[config.mk]
export PLATFORM = asap7
export DESIGN_NAME = sdram_port_arbiter
export DESIGN_NICKNAME = d
export VERILOG_FILES = /design/src/rtl/sdram_pkg.sv /design/src/rtl/sdram_port_arbiter.sv
export SDC_FILE = /design/constraint.sdc
export NUM_CORES = 1
export LEC_CHECK = 0
export BUFFER_PORTS_ARGS = -buffer_cell BUFx2_ASAP7_75t_R
export CORE_MARGIN = 3
export CORE_UTILIZATION = 51
export CORNER = TC
export DETAILED_ROUTE_END_ITERATION = 8
export PLACE_DENSITY = 0.82
export SYNTH_ARGS = -nofsm -noshare
export SYNTH_HDL_FRONTEND = slang
export SYNTH_SLANG_ARGS = --single-unit
[constraint.sdc]
# times in ps, capacitances in fF
create_clock -name sdram_clk -period 310 [get_ports sdram_clk]
set_input_delay 46.5 -clock sdram_clk [delete_from_list [all_inputs] [get_ports sdram_clk]]
set_output_delay 46.5 -clock sdram_clk [all_outputs]
set_load 2 [all_outputs]
[src/rtl/sdram_pkg.sv]
// Shared SDRAM definitions: default bus widths and the arbiter state encoding.
package sdram_pkg;

    localparam int SDRAM_ADDR_W = 25;
    localparam int SDRAM_DATA_W = 16;

    typedef enum logic [1:0] {
        ST_IDLE     = 2'd0,
        ST_RD_ISSUE = 2'd1,
        ST_RD_WAIT  = 2'd2,
        ST_WR_ISSUE = 2'd3
    } arb_state_e;

endpackage

[src/rtl/sdram_port_arbiter.sv]
// Two-port SDRAM arbiter: display reads win unless a write has been starved,
// one command outstanding at a time, with a read-data timeout.
module sdram_port_arbiter
    import sdram_pkg::*;
#(
    parameter int ADDR_W     = SDRAM_ADDR_W,
    parameter int DATA_W     = SDRAM_DATA_W,
    parameter int STARVE_MAX = 8,
    parameter int TIMEOUT    = 255
) (
    input  logic              sdram_clk,
    input  logic              rst,
    input  logic              rd_req,
    input  logic [ADDR_W-1:0] rd_addr,
    output logic              rd_gnt,
    output logic [DATA_W-1:0] rd_data,
    output logic              rd_valid,
    output logic              rd_err,
    input  logic              wr_req,
    input  logic [ADDR_W-1:0] wr_addr,
    input  logic [DATA_W-1:0] wr_data,
    output logic              wr_gnt,
    output logic [ADDR_W-1:0] m_address,
    output logic              m_read,
    output logic              m_write,
    output logic [DATA_W-1:0] m_writedata,
    input  logic [DATA_W-1:0] m_readdata,
    input  logic              m_readdatavalid,
    input  logic              m_waitrequest,
    output logic              busy
);

    localparam int SC_W = $clog2(STARVE_MAX + 1);
    localparam int TO_W = $clog2(TIMEOUT + 1);

    arb_state_e        state_q, state_d;
    logic [SC_W-1:0]   starve_q, starve_d;
    logic [TO_W-1:0]   to_q, to_d;
    logic [ADDR_W-1:0] addr_q, addr_d;
    logic [DATA_W-1:0] wdata_q, wdata_d;
    logic [DATA_W-1:0] rd_data_q, rd_data_d;
    logic              m_read_q, m_read_d;
    logic              m_write_q, m_write_d;
    logic              rd_gnt_q, rd_gnt_d;
    logic              wr_gnt_q, wr_gnt_d;
    logic              rd_valid_q, rd_valid_d;
    logic              rd_err_q, rd_err_d;
    logic              busy_q, busy_d;
    logic              wr_pending;

    // wr_gnt is registered, so during its pulse the loader still holds the
    // request it just had accepted; masking it avoids issuing that write twice.
    assign wr_pending = wr_req && !wr_gnt_q;

    always_comb begin
        state_d    = state_q;
        starve_d   = starve_q;
        to_d       = to_q;
        addr_d     = addr_q;
        wdata_d    = wdata_q;
        rd_data_d  = rd_data_q;
        m_read_d   = 1'b0;
        m_write_d  = 1'b0;
        rd_gnt_d   = 1'b0;
        wr_gnt_d   = 1'b0;
        rd_valid_d = 1'b0;
        rd_err_d   = 1'b0;
        case (state_q)
            ST_IDLE: begin
                if (!wr_pending) begin
                    starve_d = '0;
                end
                if (rd_req && (!wr_pending || starve_q < SC_W'(STARVE_MAX))) begin
                    state_d  = ST_RD_ISSUE;
                    addr_d   = rd_addr;
                    m_read_d = 1'b1;
                end else if (wr_pending) begin
                    state_d   = ST_WR_ISSUE;
                    addr_d    = wr_addr;
                    wdata_d   = wr_data;
                    m_write_d = 1'b1;
                end
            end
            ST_RD_ISSUE: begin
                if (!m_waitrequest) begin
                    state_d  = ST_RD_WAIT;
                    rd_gnt_d = 1'b1;
                    to_d     = '0;
                    if (wr_req && starve_q != SC_W'(STARVE_MAX)) begin
                        starve_d = starve_q + SC_W'(1);
                    end
                end else begin
                    m_read_d = 1'b1;
                end
            end
            ST_RD_WAIT: begin
                if (m_readdatavalid) begin
                    state_d    = ST_IDLE;
                    rd_data_d  = m_readdata;
                    rd_valid_d = 1'b1;
                end else if (to_q == TO_W'(TIMEOUT - 1)) begin
                    state_d  = ST_IDLE;
                    rd_err_d = 1'b1;
                end else begin
                    to_d = to_q + TO_W'(1);
                end
            end
            ST_WR_ISSUE: begin
                if (!m_waitrequest) begin
                    state_d  = ST_IDLE;
                    wr_gnt_d = 1'b1;
                    starve_d = '0;
                end else begin
                    m_write_d = 1'b1;
                end
            end
            default: state_d = ST_IDLE;
        endcase
        busy_d = (state_d != ST_IDLE);
    end

    always_ff @(posedge sdram_clk) begin
        if (rst) begin
            state_q    <= ST_IDLE;
            starve_q   <= '0;
            to_q       <= '0;
            addr_q     <= '0;
            wdata_q    <= '0;
            rd_data_q  <= '0;
            m_read_q   <= 1'b0;
            m_write_q  <= 1'b0;
            rd_gnt_q   <= 1'b0;
            wr_gnt_q   <= 1'b0;
            rd_valid_q <= 1'b0;
            rd_err_q   <= 1'b0;
            busy_q     <= 1'b0;
        end else begin
            state_q    <= state_d;
            starve_q   <= starve_d;
            to_q       <= to_d;
            addr_q     <= addr_d;
            wdata_q    <= wdata_d;
            rd_data_q  <= rd_data_d;
            m_read_q   <= m_read_d;
            m_write_q  <= m_write_d;
            rd_gnt_q   <= rd_gnt_d;
            wr_gnt_q   <= wr_gnt_d;
            rd_valid_q <= rd_valid_d;
            rd_err_q   <= rd_err_d;
            busy_q     <= busy_d;
        end
    end

    assign rd_gnt      = rd_gnt_q;
    assign wr_gnt      = wr_gnt_q;
    assign rd_valid    = rd_valid_q;
    assign rd_err      = rd_err_q;
    assign rd_data     = rd_data_q;
    assign m_address   = addr_q;
    assign m_writedata = wdata_q;
    assign m_read      = m_read_q;
    assign m_write     = m_write_q;
    assign busy        = busy_q;

endmodule

==> results of run 1 <==
## final cells by class
cell class                      count  area share (%)
Multi-Input combinational cell    247           36.87
Sequential cell                    78           33.85
Timing Repair Buffer              166           18.45
Inverter                           77           5.013
Tap cell                           74           3.212
Clock buffer                       15           2.496
Clock inverter                      1          0.1085
## sequential cells by signal, summed over array words and instances, names as in the netlist
register     count
m_address       25
m_writedata     16
rd_data         16
to_q             8
starve_q         4
state_q          2
busy             1
m_read           1
m_write          1
rd_err           1
rd_gnt           1
rd_valid         1
wr_gnt           1
## through the flow
stage	power (W)	instances	util, %	hold slack, ps	setup WS, ps
6_report	0.0007190	658	65.89	7.234	38.95
5_1_grt	0.0007419	658	65.89	0.1045	27.13
4_1_cts	0.0007225	655	65.68	4.772	40.39
3_5_place_dp	0.0005396	639	63.96	69.14	46.62
3_3_place_gp	0.0005381	639	63.96	68.73	49.70
2_1_floorplan	0.0004868	437	-	60.00	59.71
## where the power goes
part	internal, W	total [W]	switching (W)
Combinational	0.0000897	0.000175	0.0000854
Clock	0.0000935	0.000193	0.0000996
Sequential	0.000333	0.000351	0.0000180
## logic make-up (layout without fill, tap and decap cells)
group | count (synthesis) | after routing | synth area share (%)
AOI/OAI and AO/OA | 133 | 133 | 27.14
and+or+nand+nor | 112 | 112 | 18.39
buffers and inverters | 112 | 259 | 11.49
DFF | 78 | 78 | 42.38
xor gates and xnor gates | 2 | 2 | 0.5977
## final timing paths
check,endpoint,slack [ps]
hold / removal,m_writedata[6],7
hold reg to reg,to_q[2],68
setup reg to reg,to_q[4],39
setup / recovery,to_q[4],39
## Yosys cell counts, types with 5 or more instances
library cell / number
BUFx2: 30
AOI21x1: 5
OA211x2: 83
OAI21x1: 6
NAND2x1: 65
AND2x2: 10
NOR2x1: 7
AND3x1: 7
INVx1: 77
AO21x1: 33
OR3x1: 15
DFFHQNx1: 78
## per-layer routing
| metal | vias up | global-route usage (%) |
|---|---|---|
| M1 | 1738 | - |
| M5 | 0 | 7.425 |
| M2 | 2212 | 11.49 |
| M7 | - | 0 |
| M6 | 0 | 0 |
| M4 | 150 | 2.628 |
| M3 | 296 | 11.10 |
==> summary.txt, run 1 <==
STA
  • Final period util: 87.44%
  • Tmin final: 271.1 ps
  • Final Setup Violations: 0
  • RSZ-0062 raised after global routing: false
  • Clk_skew: 5.881 ps
  • Achievable clock frequency: 3.689 GHz
  • Final Hold Vio Count: 0
  • Count of pins over their slew limit: 0
  • Max-slew headroom: 66.18%
  • Setup TNS Final: 0 ps
  • Least-Margin Pin Slew: 108.2 ps

Floorplanning
  • Row cnt: 37
  • I/O pin total: 152
  • Die W: 16.26 um
  • Die ar.: 264.3 um2
  • Starting density of the core: 52.64%
  • Core Region: 102.0 um2
  • Die Ht: 16.26 um

Drt
  • Wl on M2: 450 um
  • DR vias/cell: 6.681
  • DRC viols: 0
  • M4 WL: 148 um
  • Post-route ant nets: 0
  • Drt first pass iters: 4
  • Number of DRC markers in iteration 0: 139
  • Total number of vias: 4,396
  • WL per Instance: 2.242 um
  • M3 WL: 595 um
  • Top layer in use: M5
  • WL final: 1475 um

Run status
  • Status: complete, no violations

CTS
  • Post-CTS Hold Fix Bufs: 0
  • Worst-Skew Late Latency: 65 ps
  • CTS Buffer Depth: 2
  • CTS Buf Count: 9
  • PostCTS Resize Cnt: 0
  • TritonCTS clock tree: done
  • Clock sinks: 78
  • Post CTS Setup Buffer Count: 0
  • CTS clk-pin slew, worst paths: 38 ps
  • Root buffer cell: BUFx2
  • H-tree levels: 3

Power and ir drop
  • PD cells: 10,700 mW/mm2
  • Peak supply drop: 0.004516 V
  • Cell leakage power: 59.11 nW

Finish
  • Share of post-route cells with drive strength above 1: 48.80%
  • Net count, final: 667
  • Filler Cell Count: 559
  • Layout Area Growth over Synthesis: 25.18%
  • Multi-input logic area: 24.77 um2
  • Commonest non-fill, non-tap cell in the layout: BUFx2
  • Antenna Cells: 0
  • Post-route cell area: 67.18 um2
  • Sequential cell area: 22.74 um2
  • Most frequent cells in the layout: 165 x BUFx2, 83 x OA211x2, 78 x DFFHQNx1

Synth
  • Synthesized instance count: 437
  • Post-synth design cell area: 53.67 um2
  • Yosys cell types: 23
  • Sequential share of the synthesized area: 42.38%
  • Yosys warnings: 1
  • Largest cells by area after synthesis: DFFHQNx1 42%, OA211x2 18%, NAND2x1 11%, INVx1 6.3%, AO21x1 5.4%
  • Main synth FF type: DFFHQNx1
  • Syn avg cell area: 0.1228 um2
  • Cell accounting for the most synthesized area: DFFHQNx1
  • Yosys reg bits: 78
  • Ys async rst share: 0%
  • Share of the synthesized area in the top cell type: 42.38%
  • Syn nets: 525

Worst setup path
  • CP Launch Point: state_q[1]
  • Crit-path slowest cell: DFFHQNx1
  • Crit path kind: flip-flop to flip-flop
  • Worst EP required: 363 ps
  • CP Max Fanout: 9
  • Buf+Inv Stages, Crit Path: 1
  • CP Cell Sequence: INVx1 > OR3x1 > AO21x1 > XOR2x2 > AND2x2
  • CP Launch Type: flip-flop
  • Worst endpoint data arrival time: 324 ps
  • Crit. End Element: flip-flop
  • Delay-heaviest family, CP: flip-flops
  • Worst R2R Start: state_q[1]
  • Critical path depth: 5
  • Reg2reg path depth: 5
  • CP max stage delay: 86 ps

Global route
  • Pin count of the biggest net entering global routing: 35
  • Grt total ovfl: 0
  • Vias in the first global route: 4,152
  • First-pass GRT wire length: 2184 um
  • GRT Util Overall: 6.526%

Min path
  • Worst Hold Class: input pin to flip-flop
  • Hold Startpoint: wr_data[6]
  • Hold depth: 2

Placed design
  • Cell Area, Placed: 65.22 um2
  • Hpwl dp: 1187 um
  • Port Buffers: 151
  • Routability cong.: 0.5424

Run
  • MaxCap Viol Count: 0
No activity file was read; power rests on OpenSTA's default activity.
==> inputs of run 2 (changes only) <==
--- a/config.mk
+++ b/config.mk
@@ -5,9 +5,10 @@
 export SDC_FILE = /design/constraint.sdc
 export NUM_CORES = 1
 export LEC_CHECK = 0
+export ABC_AREA = 1
 export BUFFER_PORTS_ARGS = -buffer_cell BUFx2_ASAP7_75t_R
 export CORE_MARGIN = 3
-export CORE_UTILIZATION = 51
+export CORE_UTILIZATION = 52
 export CORNER = TC
 export DETAILED_ROUTE_END_ITERATION = 8
 export PLACE_DENSITY = 0.82
==> summary.txt, run 2 <==
STA
  • Achievable clock frequency: 3.554 GHz (was 3.689 GHz)
  • Least-Margin Pin Slew: 110.0 ps (was 108.2 ps)
  • Final period util: 90.78% (was 87.44%)
  • Tmin final: 281.4 ps (was 271.1 ps)
  • Final Hold Vio Count: 0 (unchanged)
  • Min Hold Slack: 12.01 ps (was 7.234 ps)
  • Clk_skew: 6.319 ps (was 5.881 ps)
  • Max-slew headroom: 65.63% (was 66.18%)
  • Final Setup Violations: 0 (unchanged)
  • RSZ-0062 raised after global routing: false (unchanged)
  • Setup TNS Final: 0 ps (unchanged)
  • Count of pins over their slew limit: 0 (unchanged)

Finish
  • Flip-flop count of the largest register after layout: 25 (unchanged)
  • Most frequent cells in the layout: 188 x BUFx2, 81 x INVx1, 78 x DFFHQNx1 (was 165 x BUFx2, 83 x OA211x2, 78 x DFFHQNx1)
  • Final core utilization: 68.98% (was 65.89%)
  • Layout Area Growth over Synthesis: 26.79% (was 25.18%)
  • Net count, final: 714 (was 667)
  • Share of post-route cells with drive strength above 1: 49.13% (was 48.80%)
  • Commonest non-fill, non-tap cell in the layout: BUFx2 (unchanged)
  • Antenna Cells: 0 (unchanged)

Drt
  • M3 WL: 493 um (was 595 um)
  • Drt first pass iters: 2 (was 4)
  • WL final: 1459 um (was 1475 um)
  • M4 WL: 362 um (was 148 um)
  • Total number of vias: 4,394 (was 4,396)
  • Post-route ant nets: 0 (unchanged)
  • DR vias/cell: 6.233 (was 6.681)
  • Top layer in use: M5 (unchanged)
  • Number of DRC markers in iteration 0: 87 (was 139)
  • Wl on M2: 518 um (was 450 um)
  • WL per Instance: 2.070 um (was 2.242 um)
  • DRC viols: 0 (unchanged)

Global route
  • First-pass GRT wire length: 2238 um (was 2184 um)
  • Vias in the first global route: 4,243 (was 4,152)
  • GRT Util Overall: 6.577% (was 6.526%)
  • Pin count of the biggest net entering global routing: 34 (was 35)
  • Grt total ovfl: 0 (unchanged)

Worst setup path
  • Worst EP required: 370 ps (was 363 ps)
  • CP Launch Point: state_q[0] (was state_q[1])
  • Reg2reg path depth: 6 (was 5)
  • Delay-heaviest family, CP: simple AND/OR/NAND/NOR gates (was flip-flops)
  • Crit path kind: flip-flop to flip-flop (unchanged)
  • Crit path to: busy (was to_q[4])
  • R2R Setup Slk: 29 ps (was 39 ps)
  • Critical path depth: 6 (was 5)
  • CP Max Fanout: 18 (was 9)
  • CP Launch Type: flip-flop (unchanged)
  • Reg2reg end: busy (was to_q[4])
  • Worst endpoint data arrival time: 341 ps (was 324 ps)
  • CP Cell Sequence: NAND2x2 > NOR2x1 > NAND2x2 > INVx2 > AOI21x1 > AOI21x1 (was INVx1 > OR3x1 > AO21x1 > XOR2x2 > AND2x2)
  • CP max stage delay: 88 ps (was 86 ps)
  • Worst R2R Start: state_q[0] (was state_q[1])
  • Buf+Inv Stages, Crit Path: 1 (unchanged)
  • Crit. End Element: flip-flop (unchanged)
  • Crit-path slowest cell: DFFHQNx1 (unchanged)

Synth
  • Yosys warnings: 1 (unchanged)
  • Yosys cell types: 25 (was 23)
  • Syn nets: 541 (was 525)
  • Most common cell in the netlist: INVx1 (was OA211x2)
  • Ys async rst share: 0% (unchanged)
  • Main synth FF type: DFFHQNx1 (unchanged)
  • Cell accounting for the most synthesized area: DFFHQNx1 (unchanged)
  • Synthesized instance count: 453 (was 437)
  • Yosys reg bits: 78 (unchanged)
  • Largest cells by area after synthesis: DFFHQNx1 41%, AOI21x1 13%, OA21x2 7.3%, INVx1 6.3%, AND2x2 5.5% (was DFFHQNx1 42%, OA211x2 18%, NAND2x1 11%, INVx1 6.3%, AO21x1 5.4%)
  • Syn avg cell area: 0.1238 um2 (was 0.1228 um2)
  • Share of the synthesized area in the top cell type: 40.57% (was 42.38%)
  • Sequential share of the synthesized area: 40.57% (was 42.38%)
  • Post-synth top cells: 81 x INVx1, 78 x DFFHQNx1, 63 x AOI21x1 (was 83 x OA211x2, 78 x DFFHQNx1, 77 x INVx1)
  • Post-synth design cell area: 56.06 um2 (was 53.67 um2)

Floorplanning
  • Die W: 16.38 um (was 16.26 um)
  • Starting density of the core: 54.41% (was 52.64%)
  • I/O pin total: 152 (unchanged)
  • Die ar.: 268.4 um2 (was 264.3 um2)
  • Die Ht: 16.38 um (was 16.26 um)
  • Row cnt: 37 (unchanged)
  • Core Region: 103.0 um2 (was 102.0 um2)

CTS
  • Post-CTS Hold Fix Bufs: 25 (was 0)
  • H-tree levels: 3 (unchanged)
  • Root buffer cell: BUFx2 (unchanged)
  • CTS clk-pin slew, worst paths: 39 ps (was 38 ps)
  • Post CTS Setup Buffer Count: 0 (unchanged)
  • CTS Buffer Depth: 2 (unchanged)
  • PostCTS Resize Cnt: 0 (unchanged)
  • TritonCTS clock tree: done (unchanged)
  • Clock sinks: 78 (unchanged)
  • Worst-Skew Late Latency: 65 ps (about the same)
  • CTS Buf Count: 9 (unchanged)

Min path
  • Worst Hold Class: input pin to flip-flop (unchanged)

Power and ir drop
  • Total Power: 0.0007076 W (was 0.0007190 W)
  • Cell leakage power: 62.00 nW (was 59.11 nW)
  • PD cells: 9955 mW/mm2 (was 10,700 mW/mm2)
  • Peak supply drop: 0.004154 V (was 0.004516 V)

Run status
  • Status: complete, no violations (unchanged)

Placed design
  • Routability cong.: 0.5468 (was 0.5424)
  • Hpwl dp: 1197 um (was 1187 um)
  • Port Buffers: 151 (unchanged)

Run
  • MaxCap Viol Count: 0 (unchanged)
[run 2: cell count changes in the layout (fill, tap and decap cells not counted), sizes merged, moves of 13 or more]
cell,delta
OA211,-67
AOI21,+58
AND2,+25
NOR2,+21
NAND2,-47
BUF,+17
INV,+13
OA21,+37
[run 2: final cells by class]
cell class              instances  area (um2)
well taps                      74       2.158
fillers                       533       31.96
multi-input cells             264       27.09
inverters                      88       4.053
clock inverters                 3      0.2187
flip-flops and latches         78       22.74
repair buffers                185       13.73
clock buffers                  13       1.079
[run 2: worst min path at each step]
stage	from	end	slack, ps	depth (start not counted)
global route	wr_data[15]	m_writedata[15]	3	3
CTS	wr_addr[6]	m_address[6]	10	4
detailed placement	to_q[3]	to_q[3]	55	1
global placement	to_q[3]	to_q[3]	54	1
floorplan	to_q[3]	to_q[3]	52	1
finish	wr_data[15]	m_writedata[15]	12	3
[run 2: kinds of logic (layout without fill, tap and decap cells)]
| logic type | Yosys count | after routing | share of synthesized area (%) |
|---|---|---|---|
| flops | 78 | 78 | 40.57 |
| simple gates | 106 | 106 | 18.00 |
| compound gates | 158 | 158 | 30.33 |
| buf+inv | 111 | 289 | 11.11 |
[run 2: per-stage QoR]
stage	instance area (um2)	std cells	setup WS, ps
2_1_floorplan	56.06	453	42.09
3_3_place_gp	67.96	664	40.74
3_5_place_dp	67.96	664	34.68
4_1_cts	71.08	705	27.39
5_1_grt	71.08	705	16.74
6_report	71.08	705	28.60
[run 2: power by group]
part	internal [W]	switching (W)	total (W)
clock	0.0000558	0.0000999	0.000156
sequential	0.000335	0.0000126	0.000347
combinational	0.0000900	0.000114	0.000204
[run 2: per-layer routing]
| layer | track usage, % | vias to the layer above |
|---|---|---|
| M2 | 13.23 | 2243 |
| M7 | 0 | - |
| M6 | 0 | 0 |
| M5 | 2.886 | 0 |
| M3 | 9.391 | 304 |
| M4 | 7.735 | 52 |
| M1 | - | 1795 |
[run 2: worst register-to-register path, stage by stage, from the launching register on]
cell	delay [ps]
DFFHQNx1	88
NAND2x2	35
NOR2x1	26
NAND2x2	39
INVx2	44
AOI21x1	31
AOI21x1	13
==> inputs of run 3 (changes only) <==
--- a/config.mk
+++ b/config.mk
@@ -8,10 +8,10 @@
 export ABC_AREA = 1
 export BUFFER_PORTS_ARGS = -buffer_cell BUFx2_ASAP7_75t_R
 export CORE_MARGIN = 3
-export CORE_UTILIZATION = 52
+export CORE_UTILIZATION = 45
 export CORNER = TC
 export DETAILED_ROUTE_END_ITERATION = 8
-export PLACE_DENSITY = 0.82
+export PLACE_DENSITY = 0.69
 export SYNTH_ARGS = -nofsm -noshare
 export SYNTH_HDL_FRONTEND = slang
 export SYNTH_SLANG_ARGS = --single-unit
==> summary.txt, run 3 (synthesis gave the netlist of run 2 again) <==
STA
  • Tmin final: 288.6 ps (was 281.4 ps)
  • Count of pins over their slew limit: 0 (unchanged)
  • Achievable clock frequency: 3.465 GHz (was 3.554 GHz)
  • Max-slew headroom: 66.95% (was 65.63%)
  • Final Hold Vio Count: 0 (unchanged)
  • Setup TNS Final: 0 ps (unchanged)
  • Least-Margin Pin Slew: 105.8 ps (was 110.0 ps)
  • RSZ-0062 raised after global routing: false (unchanged)
  • Final Setup Violations: 0 (unchanged)
  • Clk_skew: 4.258 ps (was 6.319 ps)
  • Final period util: 93.09% (was 90.78%)

Worst setup path
  • CP Launch Point: state_q[1] (was state_q[0])
  • Worst endpoint data arrival time: 347 ps (was 341 ps)
  • R2R Setup Slk: 21 ps (was 29 ps)
  • Reg2reg end: state_q[1] (was busy)
  • Crit path kind: flip-flop to flip-flop (unchanged)
  • Reg2reg path depth: 6 (unchanged)
  • Worst R2R Start: state_q[1] (was state_q[0])
  • CP Max Fanout: 18 (unchanged)
  • Worst EP required: 368 ps (was 370 ps)
  • CP Launch Type: flip-flop (unchanged)
  • Crit. End Element: flip-flop (unchanged)

Finish
  • Net count, final: 696 (was 714)
  • Antenna Cells: 0 (unchanged)
  • Non-Filler Instances: 692 (was 705)
  • Layout Area Growth over Synthesis: 25.20% (was 26.79%)
  • Share of post-route cells with drive strength above 1: 47.55% (was 49.13%)
  • Filler Cell Count: 679 (was 533)
  • Most frequent cells in the layout: 159 x BUFx2, 81 x INVx1, 78 x DFFHQNx1 (was 188 x BUFx2, 81 x INVx1, 78 x DFFHQNx1)
  • Commonest non-fill, non-tap cell in the layout: BUFx2 (unchanged)
  • Flip-flop count of the largest register after layout: 25 (unchanged)

Drt
  • Number of DRC markers in iteration 0: 105 (was 87)
  • Post-route ant nets: 0 (unchanged)
  • DRC viols: 0 (unchanged)
  • WL final: 1421 um (was 1459 um)
  • Drt first pass iters: 2 (unchanged)
  • Total number of vias: 4,236 (was 4,394)
  • DR vias/cell: 6.121 (was 6.233)
  • WL per Instance: 2.053 um (was 2.070 um)

Min path
  • Worst Hold Class: input pin to flip-flop (unchanged)
  • Min-Delay Endpoint: m_address[24] (was m_writedata[15])
  • Hold Startpoint: rd_addr[24] (was wr_data[15])
  • Hold depth: 3 (unchanged)

Floorplanning
  • Die Ht: 17.16 um (was 16.38 um)
  • Die W: 17.16 um (was 16.38 um)
  • Core Region: 120.1 um2 (was 103.0 um2)
  • I/O pin total: 152 (unchanged)
  • Starting density of the core: 46.66% (was 54.41%)
  • Row cnt: 40 (was 37)
  • Die ar.: 294.5 um2 (was 268.4 um2)

Global route
  • Pin count of the biggest net entering global routing: 26 (was 34)
  • First-pass GRT wire length: 2155 um (was 2238 um)
  • Vias in the first global route: 4,011 (was 4,243)
  • GRT Util Overall: 5.762% (was 6.577%)
  • Grt total ovfl: 0 (unchanged)

Placed design
  • Routability cong.: 0.5397 (was 0.5468)
  • Hpwl dp: 1184 um (was 1197 um)
  • Placed cells: 672 (was 664)
  • Port Buffers: 151 (unchanged)

CTS
  • Clock sinks: 78 (unchanged)
  • TritonCTS clock tree: done (unchanged)
  • CTS clk-pin slew, worst paths: 23 ps (was 39 ps)
  • CTS Buffer Depth: 2 (unchanged)
  • H-tree levels: 3 (unchanged)
  • CTS Buf Count: 9 (unchanged)
  • Worst-Skew Late Latency: 63 ps (was 65 ps)
  • Root buffer cell: BUFx4 (was BUFx2)
  • PostCTS Resize Cnt: 0 (unchanged)

Run
  • MaxCap Viol Count: 0 (unchanged)

Power and ir drop
  • Peak supply drop: 0.005174 V (was 0.004154 V)
  • Cell leakage power: 61.24 nW (was 62.00 nW)
  • PD cells: 10,400 mW/mm2 (was 9955 mW/mm2)

Run status
  • Status: complete, no violations (unchanged)
run 3: changes by cell type in the layout (fill, tap and decap cells not counted), sizes merged:
cell and change:
BUF -16, INV -3
run 3: critical path: stages (launching register included):
cell      delay, ps
DFFHQNx1         92
NAND2x2          34
NOR2x1           26
NAND2x2          40
INVx2            45
AOI21x1          31
NOR2x1           14
run 3: repair_timing:
action                    in CTS  in global routing
hold buffers                   0                  5
setup buffers                  0                  0
hold endpoints to repair       0                  5
run 3: layout make-up:
class	instances	area, um2	area share [%]
multi-input combinational	264	27.09	38.60
sequential	78	22.74	32.41
timing repair buffer	167	12.39	17.66
inverter	88	4.053	5.775
tap	80	2.333	3.324
clock buffer	15	1.575	2.243
run 3: per-layer routing:
| metal | wire, um | global-route usage [%] | part of all wire (%) | vias to the layer above |
|---|---|---|---|---|
| M4 | 319 | 6.762 | 22 | 64 |
| M1 | - | - | - | 1758 |
| M3 | 474 | 7.906 | 33 | 244 |
| M5 | 89 | 2.664 | 6.3 | 0 |
| M6 | 0 | 0 | 0 | 0 |
| M7 | 0 | 0 | 0 | - |
| M2 | 536 | 11.80 | 38 | 2170 |
run 3: worst max-delay path by stage:
stage	endpoint	slack (ps)	cells after the start
final	state_q[1]	21	6
after global routing	state_q[1]	7	6
after CTS	state_q[1]	19	6
after detailed placement	state_q[1]	22	6
after global placement	state_q[1]	26	6
after floorplan	to_q[7]	42	7
run 3: where the power goes:
group,switching [W],leakage (nW),total [W],internal [W]
sequential,0.0000140,17.4,0.000350,0.000336
clock,0.0000947,1.86,0.000181,0.0000868
combinational,0.000111,42.0,0.000199,0.0000876
run 3: metrics by stage:
stage / setup slack, ps / util [%] / total power [W] / cell area (um2) / hold slack, ps
finish: 21.41 / 58.42 / 0.0007299 / 70.19 / 3.506
global route: 6.883 / 58.42 / 0.0007569 / 70.19 / 0.009374
CTS: 19.49 / 58.12 / 0.0007361 / 69.82 / 1.032
detailed placement: 21.84 / 56.81 / 0.0005628 / 68.25 / 54.63
global placement: 25.66 / 56.81 / 0.0005616 / 68.25 / 53.86
floorplan: 42.09 / - / 0.0005066 / 56.06 / 52.34
